File: src/rtl/branch_unit_bht_pkg.sv
// Shared types and constants for the branch resolution unit and its
// branch history table of 2-bit saturating counters.
package branch_unit_bht_pkg;

  localparam int unsigned BUS_WIDTH = 32;

  typedef enum logic [2:0] {
    BR_BEQ     = 3'd0,
    BR_BNE     = 3'd1,
    BR_NO_JUMP = 3'd2,
    BR_JUMP    = 3'd3,
    BR_BLT     = 3'd4,
    BR_BGE     = 3'd5,
    BR_BLTU    = 3'd6,
    BR_BGEU    = 3'd7
  } br_type_e;

  localparam logic [1:0] CTR_SNT = 2'b00;
  localparam logic [1:0] CTR_WNT = 2'b01;
  localparam logic [1:0] CTR_WT  = 2'b10;
  localparam logic [1:0] CTR_ST  = 2'b11;

  // Only the funct3-derived compare types train the predictor and count as branches.
  function automatic logic is_cond(input br_type_e t);
    return (t != BR_JUMP) && (t != BR_NO_JUMP);
  endfunction

endpackage

File: src/rtl/branch_unit_bht_sat_counter2.sv
// One BHT entry: 2-bit saturating up/down counter with enable and
// synchronous reset to a configurable initial state.
module sat_counter2
  import branch_unit_bht_pkg::*;
#(
  parameter logic [1:0] CTR_INIT = CTR_WNT
) (
  input  logic       clk,
  input  logic       rst,
  input  logic       en_i,
  input  logic       up_i,
  output logic [1:0] ctr_o
);

  logic [1:0] ctr_q;
  logic [1:0] ctr_d;

  always_comb begin
    ctr_d = ctr_q;
    if (en_i) begin
      if (up_i && (ctr_q != CTR_ST)) begin
        ctr_d = ctr_q + 2'd1;
      end else if (!up_i && (ctr_q != CTR_SNT)) begin
        ctr_d = ctr_q - 2'd1;
      end
    end
  end

  always_ff @(posedge clk) begin
    if (rst) begin
      ctr_q <= CTR_INIT;
    end else begin
      ctr_q <= ctr_d;
    end
  end

  assign ctr_o = ctr_q;

endmodule

File: src/rtl/branch_unit_bht.sv
// Branch condition resolution with a PC-indexed 2-bit counter predictor,
// one-cycle registered resolution result and saturating statistics.
module branch_unit_bht
  import branch_unit_bht_pkg::*;
#(
  parameter int unsigned XLEN      = BUS_WIDTH,
  parameter int unsigned BHT_DEPTH = 64,
  parameter logic [1:0]  CTR_INIT  = CTR_WNT,
  parameter int unsigned STAT_W    = 16
) (
  input  logic              clk,
  input  logic              rst,
  input  logic [XLEN-1:0]   pc_f,
  output logic              pred_taken_f,
  input  logic              ex_valid,
  input  logic              flush,
  input  logic [2:0]        br_type,
  input  logic [XLEN-1:0]   A,
  input  logic [XLEN-1:0]   B,
  input  logic [XLEN-1:0]   pc_e,
  input  logic [XLEN-1:0]   target_e,
  input  logic              pred_taken_e,
  output logic              res_valid,
  output logic              res_taken,
  output logic              mispredict,
  output logic [XLEN-1:0]   redirect_pc,
  output logic [STAT_W-1:0] br_count,
  output logic [STAT_W-1:0] mp_count
);

  localparam int unsigned IDX_W = $clog2(BHT_DEPTH);

  function automatic logic eval_cond(input br_type_e t,
                                     input logic [XLEN-1:0] a,
                                     input logic [XLEN-1:0] b);
    logic r;
    r = 1'b0;
    case (t)
      BR_BEQ:     r = (a == b);
      BR_BNE:     r = (a != b);
      BR_BLT:     r = ($signed(a) <  $signed(b));
      BR_BGE:     r = ($signed(a) >= $signed(b));
      BR_BLTU:    r = (a <  b);
      BR_BGEU:    r = (a >= b);
      BR_JUMP:    r = 1'b1;
      BR_NO_JUMP: r = 1'b0;
      default:    r = 1'b0;
    endcase
    return r;
  endfunction

  br_type_e         bt;
  logic             go;
  logic             cond;
  logic             taken;
  logic             bht_upd;
  logic [IDX_W-1:0] idx_f;
  logic [IDX_W-1:0] idx_e;
  logic [1:0]       bht [BHT_DEPTH];

  assign bt      = br_type_e'(br_type);
  assign go      = ex_valid & ~flush;
  assign cond    = is_cond(bt);
  assign taken   = eval_cond(bt, A, B);
  assign bht_upd = go & cond;
  assign idx_f   = pc_f[IDX_W+1:2];
  assign idx_e   = pc_e[IDX_W+1:2];

  // PC bits outside the index slice do not participate in prediction.
  logic unused_pc_bits;
  assign unused_pc_bits = ^{pc_f[XLEN-1:IDX_W+2], pc_f[1:0]};

  for (genvar i = 0; i < BHT_DEPTH; i++) begin : g_bht
    sat_counter2 #(
      .CTR_INIT (CTR_INIT)
    ) u_ctr (
      .clk   (clk),
      .rst   (rst),
      .en_i  (bht_upd && (idx_e == IDX_W'(i))),
      .up_i  (taken),
      .ctr_o (bht[i])
    );
  end

  // Reads the pre-update table state, so a same-cycle collision sees the old value.
  assign pred_taken_f = bht[idx_f][1];

  logic              res_valid_q,   res_valid_d;
  logic              res_taken_q,   res_taken_d;
  logic              mispredict_q,  mispredict_d;
  logic [XLEN-1:0]   redirect_pc_q, redirect_pc_d;
  logic [STAT_W-1:0] br_count_q,    br_count_d;
  logic [STAT_W-1:0] mp_count_q,    mp_count_d;

  always_comb begin
    res_valid_d   = go;
    mispredict_d  = go & (taken != pred_taken_e);
    res_taken_d   = res_taken_q;
    redirect_pc_d = redirect_pc_q;
    br_count_d    = br_count_q;
    mp_count_d    = mp_count_q;
    if (go) begin
      res_taken_d   = taken;
      redirect_pc_d = taken ? target_e : XLEN'(pc_e + XLEN'(4));
      if (cond && (br_count_q != '1)) begin
        br_count_d = br_count_q + STAT_W'(1);
      end
      if (mispredict_d && (mp_count_q != '1)) begin
        mp_count_d = mp_count_q + STAT_W'(1);
      end
    end
  end

  always_ff @(posedge clk) begin
    if (rst) begin
      res_valid_q   <= 1'b0;
      res_taken_q   <= 1'b0;
      mispredict_q  <= 1'b0;
      redirect_pc_q <= '0;
      br_count_q    <= '0;
      mp_count_q    <= '0;
    end else begin
      res_valid_q   <= res_valid_d;
      res_taken_q   <= res_taken_d;
      mispredict_q  <= mispredict_d;
      redirect_pc_q <= redirect_pc_d;
      br_count_q    <= br_count_d;
      mp_count_q    <= mp_count_d;
    end
  end

  assign res_valid   = res_valid_q;
  assign res_taken   = res_taken_q;
  assign mispredict  = mispredict_q;
  assign redirect_pc = redirect_pc_q;
  assign br_count    = br_count_q;
  assign mp_count    = mp_count_q;

endmodule

File: config.mk
export PLATFORM = asap7
export DESIGN_NAME = branch_unit_bht
export DESIGN_NICKNAME = d
export VERILOG_FILES = /design/src/rtl/branch_unit_bht_pkg.sv /design/src/rtl/branch_unit_bht_sat_counter2.sv /design/src/rtl/branch_unit_bht.sv
export SDC_FILE = /design/constraint.sdc
export NUM_CORES = 1
export LEC_CHECK = 0
export ABC_AREA = 0
export CELL_PAD_IN_SITES_DETAIL_PLACEMENT = 0
export CELL_PAD_IN_SITES_GLOBAL_PLACEMENT = 1
export CORE_ASPECT_RATIO = 0.6
export CORE_MARGIN = 1.2
export CORE_UTILIZATION = 53
export CORNER = WC
export DETAILED_ROUTE_END_ITERATION = 16
export DONT_BUFFER_PORTS = 1
export HOLD_SLACK_MARGIN = 12.0
export PLACE_DENSITY = 0.9
export SYNTH_ARGS = -nofsm -noshare
export SYNTH_HDL_FRONTEND = slang
export SYNTH_SLANG_ARGS = --single-unit
File: constraint.sdc
# times in ps, capacitances in fF
create_clock -name clk -period 1976 [get_ports clk]
set_input_delay 98.8 -clock clk [delete_from_list [all_inputs] [get_ports clk]]
set_output_delay 98.8 -clock clk [all_outputs]
set_load 2 [all_outputs]
==> metrics.md, run 1 <==
| Metric | Value |
|---|---|
| VDD IR max | 0.6766 mV |
| Fillers | 1,844 |
| Synth Flop Type | DFFHQNx1 |
| Critical Path Stages | 12 |
| Cells after synthesis | 1,768 |
| # placed instances | 1,765 |
| Hold path depth | 3 |
| Setup ws final | 1156 ps |
| GRT Util Overall | 10.62% |
| Cell variety after synth | 40 |
| Root cell of the clock tree | BUFx8 |
| Final period utilization | 41.50% |
| Synth top area share | 28.88% |
| R2R depth | 11 |
| Largest net degree at the start of global routing | 146 |
| Power, Total | 256.3 uW |
| Post-DP HPWL | 3.013 mm |
| Critical Path Sink Type | flop |
| Worst min path class | input pin to flop |
| Gate power share | 19.1% |
| Area grow syn2layout | 1.955% |
| Sw Share | 26.57% |
| PD cells | 1277 nW/um^2 |
| Die width | 27.28 um |
| Final setup vio count | 0 |
| Internal | 185.6 uW |
| M2 wire length | 1.687 mm |
| CTS Buf Count | 17 |
| Cell family with most CP delay | simple AND/OR/NAND/NOR gates |
| Fin. Hold Viols | 0 |
| Finished Layout Cells | 1,802 |
| Mean Syn Cell Area | 0.1114 sq um |
| Final min period | 820.1 ps |
| Overflow after GRT | 0 |
| Worst-Margin Slew | 283.3 ps |
| Status | finished clean |
| CP Cell Sequence | XNOR2x2 > AND4x1 > AND5x1 > NAND3x1 > OR4x1 > AND3x1 > NAND3x1 > AND5x2 > BUFx3 > INVx2 > OA211x2 > OR3x1 |
| Max Fclk | 1219 MHz |
| Startpoint types | input pin |
| Fin. max-slew vios | 0 |
| Slowest cell on crit path | AND5x2 |
| CTS tree | built |
| H-tree levels | 4 |
| First-pass GRT wire length | 6.528 mm |
| # rows | 54 |
| Top cells by area, synth | DFFHQNx1 29%, AO21x1 10%, OA21x2 7.3% |
| Setup Crit Path Kind | input pin to flop |
| Mapped Area | 196.9 sq um |
| PortBufs | 0 |
| ANT nets after route | 0 |
| M3 wire len | 1.753 mm |
| Final wirelength | 4.259 mm |
| Synth area leader | DFFHQNx1 |
| Chip Height | 17.33 um |
| Vias in the first global route | 13,000 |
| Diode count | 0 |
| Max_slew headroom | 11.48% |
| Layout cell share with drive strength beyond 1 | 29.46% |
| Clk pwr share | 40.1% |
| Reg clk slew, reported paths | 22 ps |
| CP Data Arrival Time | 917 ps |
| Register area | 56.86 sq um |
| Max Buffers Root-to-Sink | 2 |
| DR pass1 iterations | 4 |
| CP dominant cell by count | NAND3x1 |
| Vias per Instance | 8.228 |
| Worst path max stage delay | 152 ps |
| Clock sinks | 195 |
| Placer congestion estimate | 0.5821 |
| Layout Nets | 1,849 |
| Maxcap violations | 0 |
| Sequential area share after synthesis | 28.88% |
| Via count | 14,830 |
| Area of the multi-input gates | 118.6 sq um |
| Fin area | 200.7 sq um |
| 1st-iter DRT viols | 377 |
| DR DRC count | 0 |
| Syn_nets | 1,936 |
| Dpl ws | 1059 ps |
| Boundary Pins | 236 |
| Flop pwr share | 40.8% |
| CP bufs+invs | 2 |
| Clock latency on the worst-skew pair | 120 ps |
| Unrepaired setup endpoints after global routing | false |
| Core Area | 362.2 sq um |
| Asr flop ratio synth | 0% |
| Highest routed layer | M6 |
| M4 WL | 507 um |
| DP Area | 191.6 sq um |
| Switching power total | 68.08 uW |
| Leakage | 2542 nW |
| Worst-path fanout max | 47 |
| Initial Utilization | 54.36% |
| Skew final | 11.90 ps |
| Wire length per cell | 2.363 um |
| FF+latch count, synth | 195 |
| Setup TNS | 0 ps |
| Yosys Warn Count | 1 |
| Data required time at the worst endpoint | 2073 ps |
| Total Die Area | 472.8 sq um |
==> power by group through the flow <==
stage	registers [mW]	logic [mW]	clock network [mW]
after floorplan	0.107	0.0488	0
after global placement	0.107	0.0467	0
after detailed placement	0.107	0.0472	0
after CTS	0.105	0.0488	0.104
after global routing	0.105	0.0513	0.106
final	0.105	0.0489	0.103
==> final timing paths <==
kind	start	end	slack [ps]
min	pc_e[10]	redirect_pc[10]	20
max	A[22]	g_bht[16].u_ctr.ctr_o[0]	1156
max reg2reg	mp_count[1]	mp_count[1]	1227
min reg2reg	mp_count[5]	mp_count[5]	86
==> synth_stat cells (all sizes together), types with 2 or more instances <==
| library cell | instances |
|---|---|
| INV | 277 |
| AO21 | 225 |
| DFFHQN | 195 |
| OA21 | 140 |
| NAND2 | 131 |
| BUF | 120 |
| NOR2 | 106 |
| OA211 | 102 |
| AND3 | 93 |
| AND2 | 87 |
| OR3 | 48 |
| XNOR2 | 46 |
| OR2 | 37 |
| AO32 | 30 |
| AND4 | 18 |
| OAI21 | 18 |
| MAJ | 14 |
| AOI21 | 12 |
| OR4 | 11 |
| AND5 | 10 |
| AO31 | 10 |
| AO221 | 9 |
| XOR2 | 9 |
| AO22 | 6 |
| NAND3 | 5 |
| OAI22 | 4 |
| AOI211 | 2 |
| OR5 | 2 |
==> logic make-up after synthesis <==
kind of cell	after synthesis	synth area share (%)
AOI/OAI and AO/OA	559	29.65
xor gates and xnor gates	55	4.510
adders and majority gates	14	0.9331
buffers and inverters	397	10.87
DFF	195	28.88
and+or+nand+nor	548	25.16
==> sequential cells by signal, summed over array words and instances (netlist names) <==
signal             flops
br_count              16
g_bht.u_ctr.ctr_o    128
mispredict             1
mp_count              16
redirect_pc           32
res_taken              1
res_valid              1
==> through the flow <==
| stage | util [%] | hold slack, ps |
|---|---|---|
| after floorplan | - | 80.15 |
| after global placement | 52.90 | 83.64 |
| after detailed placement | 52.90 | 85.30 |
| after CTS | 55.43 | 18.33 |
| after global routing | 55.43 | 15.12 |
| final | 55.43 | 19.80 |
==> worst register-to-register path, delay by kind of cell, from the launching register on <==
family | cells | stage delay, ps
compound gates | 1 | 34
flops | 1 | 108
simple gates | 10 | 606
==> timing repair <==
item                                    4_1_cts  5_1_grt
hold endpoints to repair                     70        0
hold buffers                                  5        0
endpoints found under the setup margin        0        0
setup buffers                                 0        0
==> routing by layer <==
layer | up-vias | track usage [%]
M7 | - | 0
M6 | 0 | 0
M5 | 2 | 4.958
M4 | 223 | 3.581
M3 | 951 | 17.99
M2 | 7898 | 26.10
M1 | 5752 | -
==> cell usage in the layout (no fill, tap or decap), types with 4 or more instances in the layout <==
cell type and instances:
AO32x1 30, AND3x1 87, XOR2x2 8, BUFx16f 16
AO22x1 6, MAJx2 14, DFFHQNx1 195, AO31x2 10
BUFx2 10, AND5x1 9, OAI21x1 18, AND2x2 86
NAND2x1 131, INVx1 275, OA21x2 140, OR4x1 11
NAND3x1 5, AND3x2 5, OA211x2 102, OR2x2 37
AO221x1 9, NOR2x1 106, AND4x1 16, OR3x1 48
AOI21x1 12, XNOR2x2 43, OAI22x1 4, AO21x1 225
==> layout make-up <==
cell class	instances	share of cell area [%]
Multi-Input combinational cell	1176	59.09
Sequential cell	195	28.33
Inverter	277	6.065
Clock buffer	23	3.537
Tap cell	108	1.569
Clock inverter	9	0.7481
Timing Repair Buffer	14	0.6610
Note: power is estimated with default switching activity, not from simulation.
==> run 2, diff against run 1 <==
--- a/config.mk
+++ b/config.mk
@@ -10,12 +10,12 @@
 export CELL_PAD_IN_SITES_GLOBAL_PLACEMENT = 1
 export CORE_ASPECT_RATIO = 0.6
 export CORE_MARGIN = 1.2
-export CORE_UTILIZATION = 53
+export CORE_UTILIZATION = 49
 export CORNER = WC
 export DETAILED_ROUTE_END_ITERATION = 16
 export DONT_BUFFER_PORTS = 1
 export HOLD_SLACK_MARGIN = 12.0
-export PLACE_DENSITY = 0.9
+export PLACE_DENSITY = 0.84
 export SYNTH_ARGS = -nofsm -noshare
 export SYNTH_HDL_FRONTEND = slang
 export SYNTH_SLANG_ARGS = --single-unit
==> constraint.sdc (replaced) <==
# times in ps, capacitances in fF
create_clock -name clk -period 760 [get_ports clk]
set_input_delay 38 -clock clk [delete_from_list [all_inputs] [get_ports clk]]
set_output_delay 38 -clock clk [all_outputs]
set_load 2 [all_outputs]
==> run 2 against run 1 <==
  * Critical path depth fell by 1
  * Cell count rose by 10%
  * Count of clock-buffer cells in the layout did not move
  * Critical endpoint is now mp_count[4]
  * Largest cell class unchanged
==> metrics.md, run 2 (same netlist as run 1, synthesis figures left out) <==
| Metric | Value |
|---|---|
| Most frequent cells in the layout | 275 x INVx1, 225 x AO21x1, 195 x DFFHQNx1 |
| Boundary Pins | 236 (unchanged) |
| R2R depth | 11 (unchanged) |
| Setup Crit Path Kind | flop to flop |
| Data required time at the worst endpoint | 851 ps (-1222 ps) |
| Largest net degree at the start of global routing | 98 (-33%) |
| Fin. Hold Viols | 0 (unchanged) |
| Unrepaired setup endpoints after global routing | false |
| Critical R2R Capture | mp_count[4] |
| First-pass GRT wire length | 6.903 mm (+5.7%) |
| CP dominant cell by count | OR3x1 |
| Status | finished clean |
| Worst-path fanout max | 7 (-85%) |
| Final min period | 716.2 ps |
| Maxcap violations | 0 (unchanged) |
| Placer congestion estimate | 0.5768 (-0.91%) |
| Via count | 15,610 (+5.3%) |
| Chip Height | 17.93 um (+3.5%) |
| Diode count | 0 (unchanged) |
| Max Buffers Root-to-Sink | 2 (unchanged) |
| Slowest cell on crit path | DFFHQNx1 |
| M2 wire length | 1.700 mm (+0.77%) |
| Layout cell share with drive strength beyond 1 | 35.25% (+5.8 points) |
| VDD IR max | 1.995 mV (+190%) |
| Core Area | 390.3 sq um (+7.8%) |
| Fin. max-slew vios | 0 (unchanged) |
| Worst path max stage delay | 98 ps (-54 ps) |
| Largest register FFs | 128 (unchanged) |
| CP bufs+invs | 0 (-2) |
| CP endpoint | mp_count[4] |
| Max Fclk | 1396 MHz |
| PD cells | 3133 nW/um^2 (+150%) |
| GRT Util Overall | 10.44% (-0.18 points) |
| Post-DP HPWL | 3.121 mm (+3.6%) |
| # rows | 56 (+3.7%) |
| Initial Utilization | 50.45% (-3.9 points) |
| Worst Setup SP | mp_count[3] |
| RR Startpoint | mp_count[3] |
| Final period utilization | 94.24% |
| DR pass1 iterations | 4 (unchanged) |
| Vias in the first global route | 14,090 (+8.4%) |
| Overflow after GRT | 0 (unchanged) |
| Reg clk slew, reported paths | 21 ps (about the same) |
| Area grow syn2layout | 7.665% |
| Startpoint types | flop |
| Layout Nets | 2,001 (+8.2%) |
| Skew final | 10.60 ps (-1.297 ps) |
| CP Cell Sequence | OR4x1 > OR3x1 > OR3x1 > OR2x2 > OR3x1 > OR3x1 > NOR2x1 > AND3x1 > OR2x2 > OR4x1 > AND3x1 |
| M3 wire len | 2.012 mm (+15%) |
| Worst-Margin Slew | 285.2 ps (+1.971 ps) |
| PortBufs | 0 (unchanged) |
| Total Die Area | 506.9 sq um (+7.2%) |
| Worst R2R Setup Slack | 44 ps (-1183 ps) |
| ANT nets after route | 0 (unchanged) |
| Critical Path Stages | 11 (-1) |
| Vias per Instance | 7.862 (-4.4%) |
| Critical Path Sink Type | flop |
| Commonest non-fill, non-tap cell in the layout | INVx1 |
| Setup TNS | 0 ps (unchanged) |
| Final wirelength | 4.471 mm (+5.0%) |
| Worst min path class | input pin to flop |
| Max_slew headroom | 10.86% (-0.62 points) |
| Leakage | 2721 nW (+7.0%) |
| CTS Buf Count | 17 (unchanged) |
| CTS tree | built |
| CP Data Arrival Time | 808 ps (-109 ps) |
| Final core occ | 54.31% (-1.1 points) |
| Clock latency on the worst-skew pair | 119 ps (about the same) |
| Die width | 28.28 um (+3.7%) |
| H-tree levels | 4 (unchanged) |
| DR DRC count | 0 (unchanged) |
| Root cell of the clock tree | BUFx8 |
| Clock sinks | 195 (unchanged) |
| Wire length per cell | 2.252 um (-4.7%) |
| Cell family with most CP delay | simple AND/OR/NAND/NOR gates |
| M4 WL | 505 um (-0.39%) |
| Final setup vio count | 0 (unchanged) |
| 1st-iter DRT viols | 417 (+11%) |
-- run 2: changes by cell type in the layout (fill, tap and decap cells not counted), sizes merged --
cell and change:
BUF +152, CKINVDC -3, INV +1
-- run 2: layer usage --
| metal | GRT usage, % | share of wire [%] | up-vias |
|---|---|---|---|
| M5 | 3.601 | 5.6 | 3 |
| M1 | - | - | 6054 |
| M3 | 19.50 | 45 | 956 |
| M7 | 0 | 0 | - |
| M6 | 0 | 0 | 3 |
| M2 | 24.55 | 38 | 8361 |
| M4 | 3.551 | 11 | 230 |
-- run 2: final cells by class --
class	count	area [sq um]
fillers	2000	178.3
multi-input cells	1176	118.7
flip-flops and latches	195	56.86
repair buffers	166	12.76
inverters	277	12.17
clock buffers	23	6.678
well taps	141	4.112
clock inverters	7	0.7144
-- run 2: through the flow --
| step | worst slack (ps) | hold WS (ps) | instance area [sq um] | std cells | power [mW] |
|---|---|---|---|---|---|
| global route | 25.57 | 12.32 | 212.0 | 1985 | 0.6814 |
| CTS | 20.05 | 12.20 | 211.9 | 1985 | 0.6651 |
| floorplan | 82.50 | 78.17 | 196.9 | 1768 | 0.4000 |
| detailed placement | 28.76 | 57.07 | 194.4 | 1817 | 0.4021 |
| finish | 43.75 | 16.37 | 212.0 | 1985 | 0.6642 |
| global placement | 36.30 | 56.39 | 194.4 | 1817 | 0.4007 |
-- run 2: worst register-to-register path, stage delays in order (launching register included) --
cell,delay (ps)
DFFHQNx1,98
OR4x1,78
OR3x1,65
OR3x1,58
OR2x2,44
OR3x1,62
OR3x1,63
NOR2x1,33
AND3x1,57
OR2x2,53
OR4x1,42
AND3x1,39
-- run 2: report_power, final --
part | internal [mW] | switching (mW)
logic | 0.0724 | 0.0665
clock network | 0.152 | 0.101
registers | 0.257 | 0.0127
-- run 2: how the worst min path moves through the flow --
stage                      start                  endpoint  slack, ps  cells past startpoint
floorplan                pc_e[6]  g_bht[32].u_ctr.ctr_o[1]         78                      3
global placement             rst  g_bht[29].u_ctr.ctr_o[1]         56                      1
detailed placement           rst  g_bht[13].u_ctr.ctr_o[1]         57                      1
CTS                 target_e[16]           redirect_pc[16]         12                      4
global route            pc_e[25]           redirect_pc[25]         12                      5
finish                  pc_e[25]           redirect_pc[25]         16                      5
-- run 2: timing repair --
item,4_1_cts,5_1_grt
endpoints found under the hold margin,113,0
endpoints found under the setup margin,0,2
hold buffers,138,0
setup buffers,0,0
==> run 3, diff against run 2 <==
--- a/config.mk
+++ b/config.mk
@@ -6,16 +6,17 @@
 export NUM_CORES = 1
 export LEC_CHECK = 0
 export ABC_AREA = 0
+export BUFFER_PORTS_ARGS = -buffer_cell BUFx2_ASAP7_75t_R
 export CELL_PAD_IN_SITES_DETAIL_PLACEMENT = 0
 export CELL_PAD_IN_SITES_GLOBAL_PLACEMENT = 1
 export CORE_ASPECT_RATIO = 0.6
 export CORE_MARGIN = 1.2
-export CORE_UTILIZATION = 49
+export CORE_UTILIZATION = 45
 export CORNER = WC
 export DETAILED_ROUTE_END_ITERATION = 16
-export DONT_BUFFER_PORTS = 1
 export HOLD_SLACK_MARGIN = 12.0
-export PLACE_DENSITY = 0.84
+export PLACE_DENSITY = 0.85
+export SLEW_MARGIN = 40
 export SYNTH_ARGS = -nofsm -noshare
 export SYNTH_HDL_FRONTEND = slang
 export SYNTH_SLANG_ARGS = --single-unit
==> constraint.sdc (replaced) <==
# times in ps, capacitances in fF
create_clock -name clk -period 760 [get_ports clk]
set_input_delay 152 -clock clk [delete_from_list [all_inputs] [get_ports clk]]
set_output_delay 152 -clock clk [all_outputs]
set_load 2 [all_outputs]
==> run 3 against run 2 <==
  * Clock power increased by 6%
  * Combinational power increased by 14%
  * First-iteration DRC count decreased by 10%
  * Critical path type unchanged
==> metrics.md, run 3 (same netlist as run 1, synthesis figures left out) <==
| Metric | Value |
|---|---|
| Diode count | 0 (unchanged) |
| Cell family with most CP delay | simple AND/OR/NAND/NOR gates |
| GRT Util Overall | 9.947% (-0.49 points) |
| Reg clk slew, reported paths | 24 ps (+3 ps) |
| Data required time at the worst endpoint | 850 ps (-2 ps) |
| # rows | 59 (+5.4%) |
| Critical Path Sink Type | flop |
| Core Area | 429.3 sq um (+10%) |
| Overflow after GRT | 0 (unchanged) |
| Hold-fix buffers at CTS | 0 (-100%) |
| Area grow syn2layout | 15.07% |
| R2R depth | 11 (unchanged) |
| PD cells | 3091 nW/um^2 (-1.3%) |
| Setup TNS | 0 ps (unchanged) |
| Placer congestion estimate | 0.5774 (+0.10%) |
| Boundary Pins | 236 (unchanged) |
| Hold path depth | 1 (-4) |
| Worst min path class | flop to flop |
| Chip Height | 18.60 um (+3.8%) |
| Clock latency on the worst-skew pair | 118 ps (about the same) |
| Clock sinks | 195 (unchanged) |
| Final period utilization | 94.80% (+0.55 points) |
| Wire length per cell | 2.126 um (-5.6%) |
| Leakage | 2987 nW (+9.8%) |
| Setup Crit Path Kind | flop to flop |
| Final wirelength | 4.574 mm (+2.3%) |
| Vias in the first global route | 14,590 (+3.6%) |
| Fin. Hold Viols | 0 (unchanged) |
| Layout Nets | 2,158 (+7.8%) |
| PortBufs | 209 (+209) |
| Switching power total | 189.3 uW (+5.2%) |
| Commonest non-fill, non-tap cell in the layout | BUFx2 |
| Startpoint types | flop |
| Via count | 15,970 (+2.3%) |
| Status | finished clean |
| Final min period | 720.5 ps (+4.218 ps) |
| Largest net degree at the start of global routing | 45 (-54%) |
| Max Buffers Root-to-Sink | 2 (unchanged) |
| Max Fclk | 1388 MHz (-0.59%) |
| Maxcap violations | 0 (unchanged) |
| Worst-path fanout max | 7 (unchanged) |
| Die width | 29.40 um (+4.0%) |
| Power, Total | 700.4 uW (+5.4%) |
| Internal | 508.1 uW (+5.5%) |
| CP Cell Sequence | OR4x1 > OR3x1 > OR3x1 > OR2x2 > OR3x1 > OR3x1 > NOR2x1 > AND3x1 > OR2x2 > OR3x1 > AND3x1 |
| DR pass1 iterations | 4 (unchanged) |
| 1st-iter DRT viols | 374 (-10%) |
| Critical Path Stages | 11 (unchanged) |
| CP bufs+invs | 0 (unchanged) |
| Fin. max-slew vios | 0 (unchanged) |
| Largest register FFs | 128 (unchanged) |
| Skew final | 11.88 ps (+1.271 ps) |
| Unrepaired setup endpoints after global routing | false |
| Initial Utilization | 45.87% (-4.6 points) |
| Max_slew headroom | 48.89% (+38 points) |
| ANT nets after route | 0 (unchanged) |
| DR DRC count | 0 (unchanged) |
| Gate power share | 23.0% (+1.8 points) |
| Vias per Instance | 7.424 (-5.6%) |
| H-tree levels | 4 (unchanged) |
| CTS tree | built |
| CTS Buf Count | 17 (unchanged) |
| Final setup vio count | 0 (unchanged) |
| Clk pwr share | 38.3% (+0.3 points) |
| Root cell of the clock tree | BUFx8 |
| Total Die Area | 547.0 sq um (+7.9%) |
| CP dominant cell by count | OR3x1 |
| Most frequent cells in the layout | 284 x BUFx2, 275 x INVx1, 225 x AO21x1 |
| Slowest cell on crit path | DFFHQNx1 |
| Sw Share | 27.03% (-0.059 points) |
| Post CTS Setup Buffer Count | 0 (unchanged) |
| Post_cts resized | 0 |
| Flop pwr share | 38.6% (-2.2 points) |
| Worst path max stage delay | 99 ps (about the same) |
| First-pass GRT wire length | 7.113 mm (+3.0%) |
| CP Data Arrival Time | 810 ps (+3 ps) |
| Worst-Margin Slew | 163.6 ps (-121.7 ps) |
| Post-DP HPWL | 3.502 mm (+12%) |
| Layout cell share with drive strength beyond 1 | 40.39% (+5.1 points) |
| VDD IR max | 1.905 mV (-4.5%) |
[run 3: power by group through the flow]
stage / sequential (mW) / combinational, mW / clock [mW]
6_report: 0.271 / 0.161 / 0.268
5_1_grt: 0.271 / 0.169 / 0.278
4_1_cts: 0.271 / 0.160 / 0.271
3_5_place_dp: 0.278 / 0.160 / 0
3_3_place_gp: 0.278 / 0.157 / 0
2_1_floorplan: 0.276 / 0.124 / 0
[run 3: cell type report]
cell class              instances  area (sq um)
flip-flops and latches        195         56.86
fillers                      2272         202.7
clock inverters                 7        0.6269
clock buffers                  25         7.392
multi-input cells            1176         118.8
inverters                     277         12.17
well taps                     148         4.316
repair buffers                323         26.40
[run 3: worst paths after layout]
kind             endpoint  slack (ps)        start
min           mp_count[5]          83  mp_count[5]
max reg2reg  mp_count[12]          40  mp_count[3]
max          mp_count[12]          40  mp_count[3]
min reg2reg   mp_count[5]          83  mp_count[5]
[run 3: routing by layer]
layer	part of all wire [%]	up-vias	track usage, %	wire length (um)
M3	45	955	18.44	2043
M5	5.5	4	3.811	250
M4	10	217	2.918	467
M6	0.044	0	0.04442	2
M2	40	8420	23.69	1810
M7	0	-	0	0
M1	-	6372	-	-
[run 3: per-stage QoR]
step | setup slack [ps] | util [%] | hold WS [ps] | instances | area, sq um
global placement | -32.09 | 50.52 | 84.15 | 2111 | 216.9
floorplan | 7.698 | - | 80.15 | 1768 | 197.0
CTS | 25.53 | 52.54 | 84.08 | 2145 | 225.5
finish | 39.53 | 52.78 | 83.33 | 2151 | 226.6
detailed placement | -37.94 | 50.67 | 83.87 | 2113 | 217.5
global route | 18.52 | 52.78 | 89.39 | 2151 | 226.6
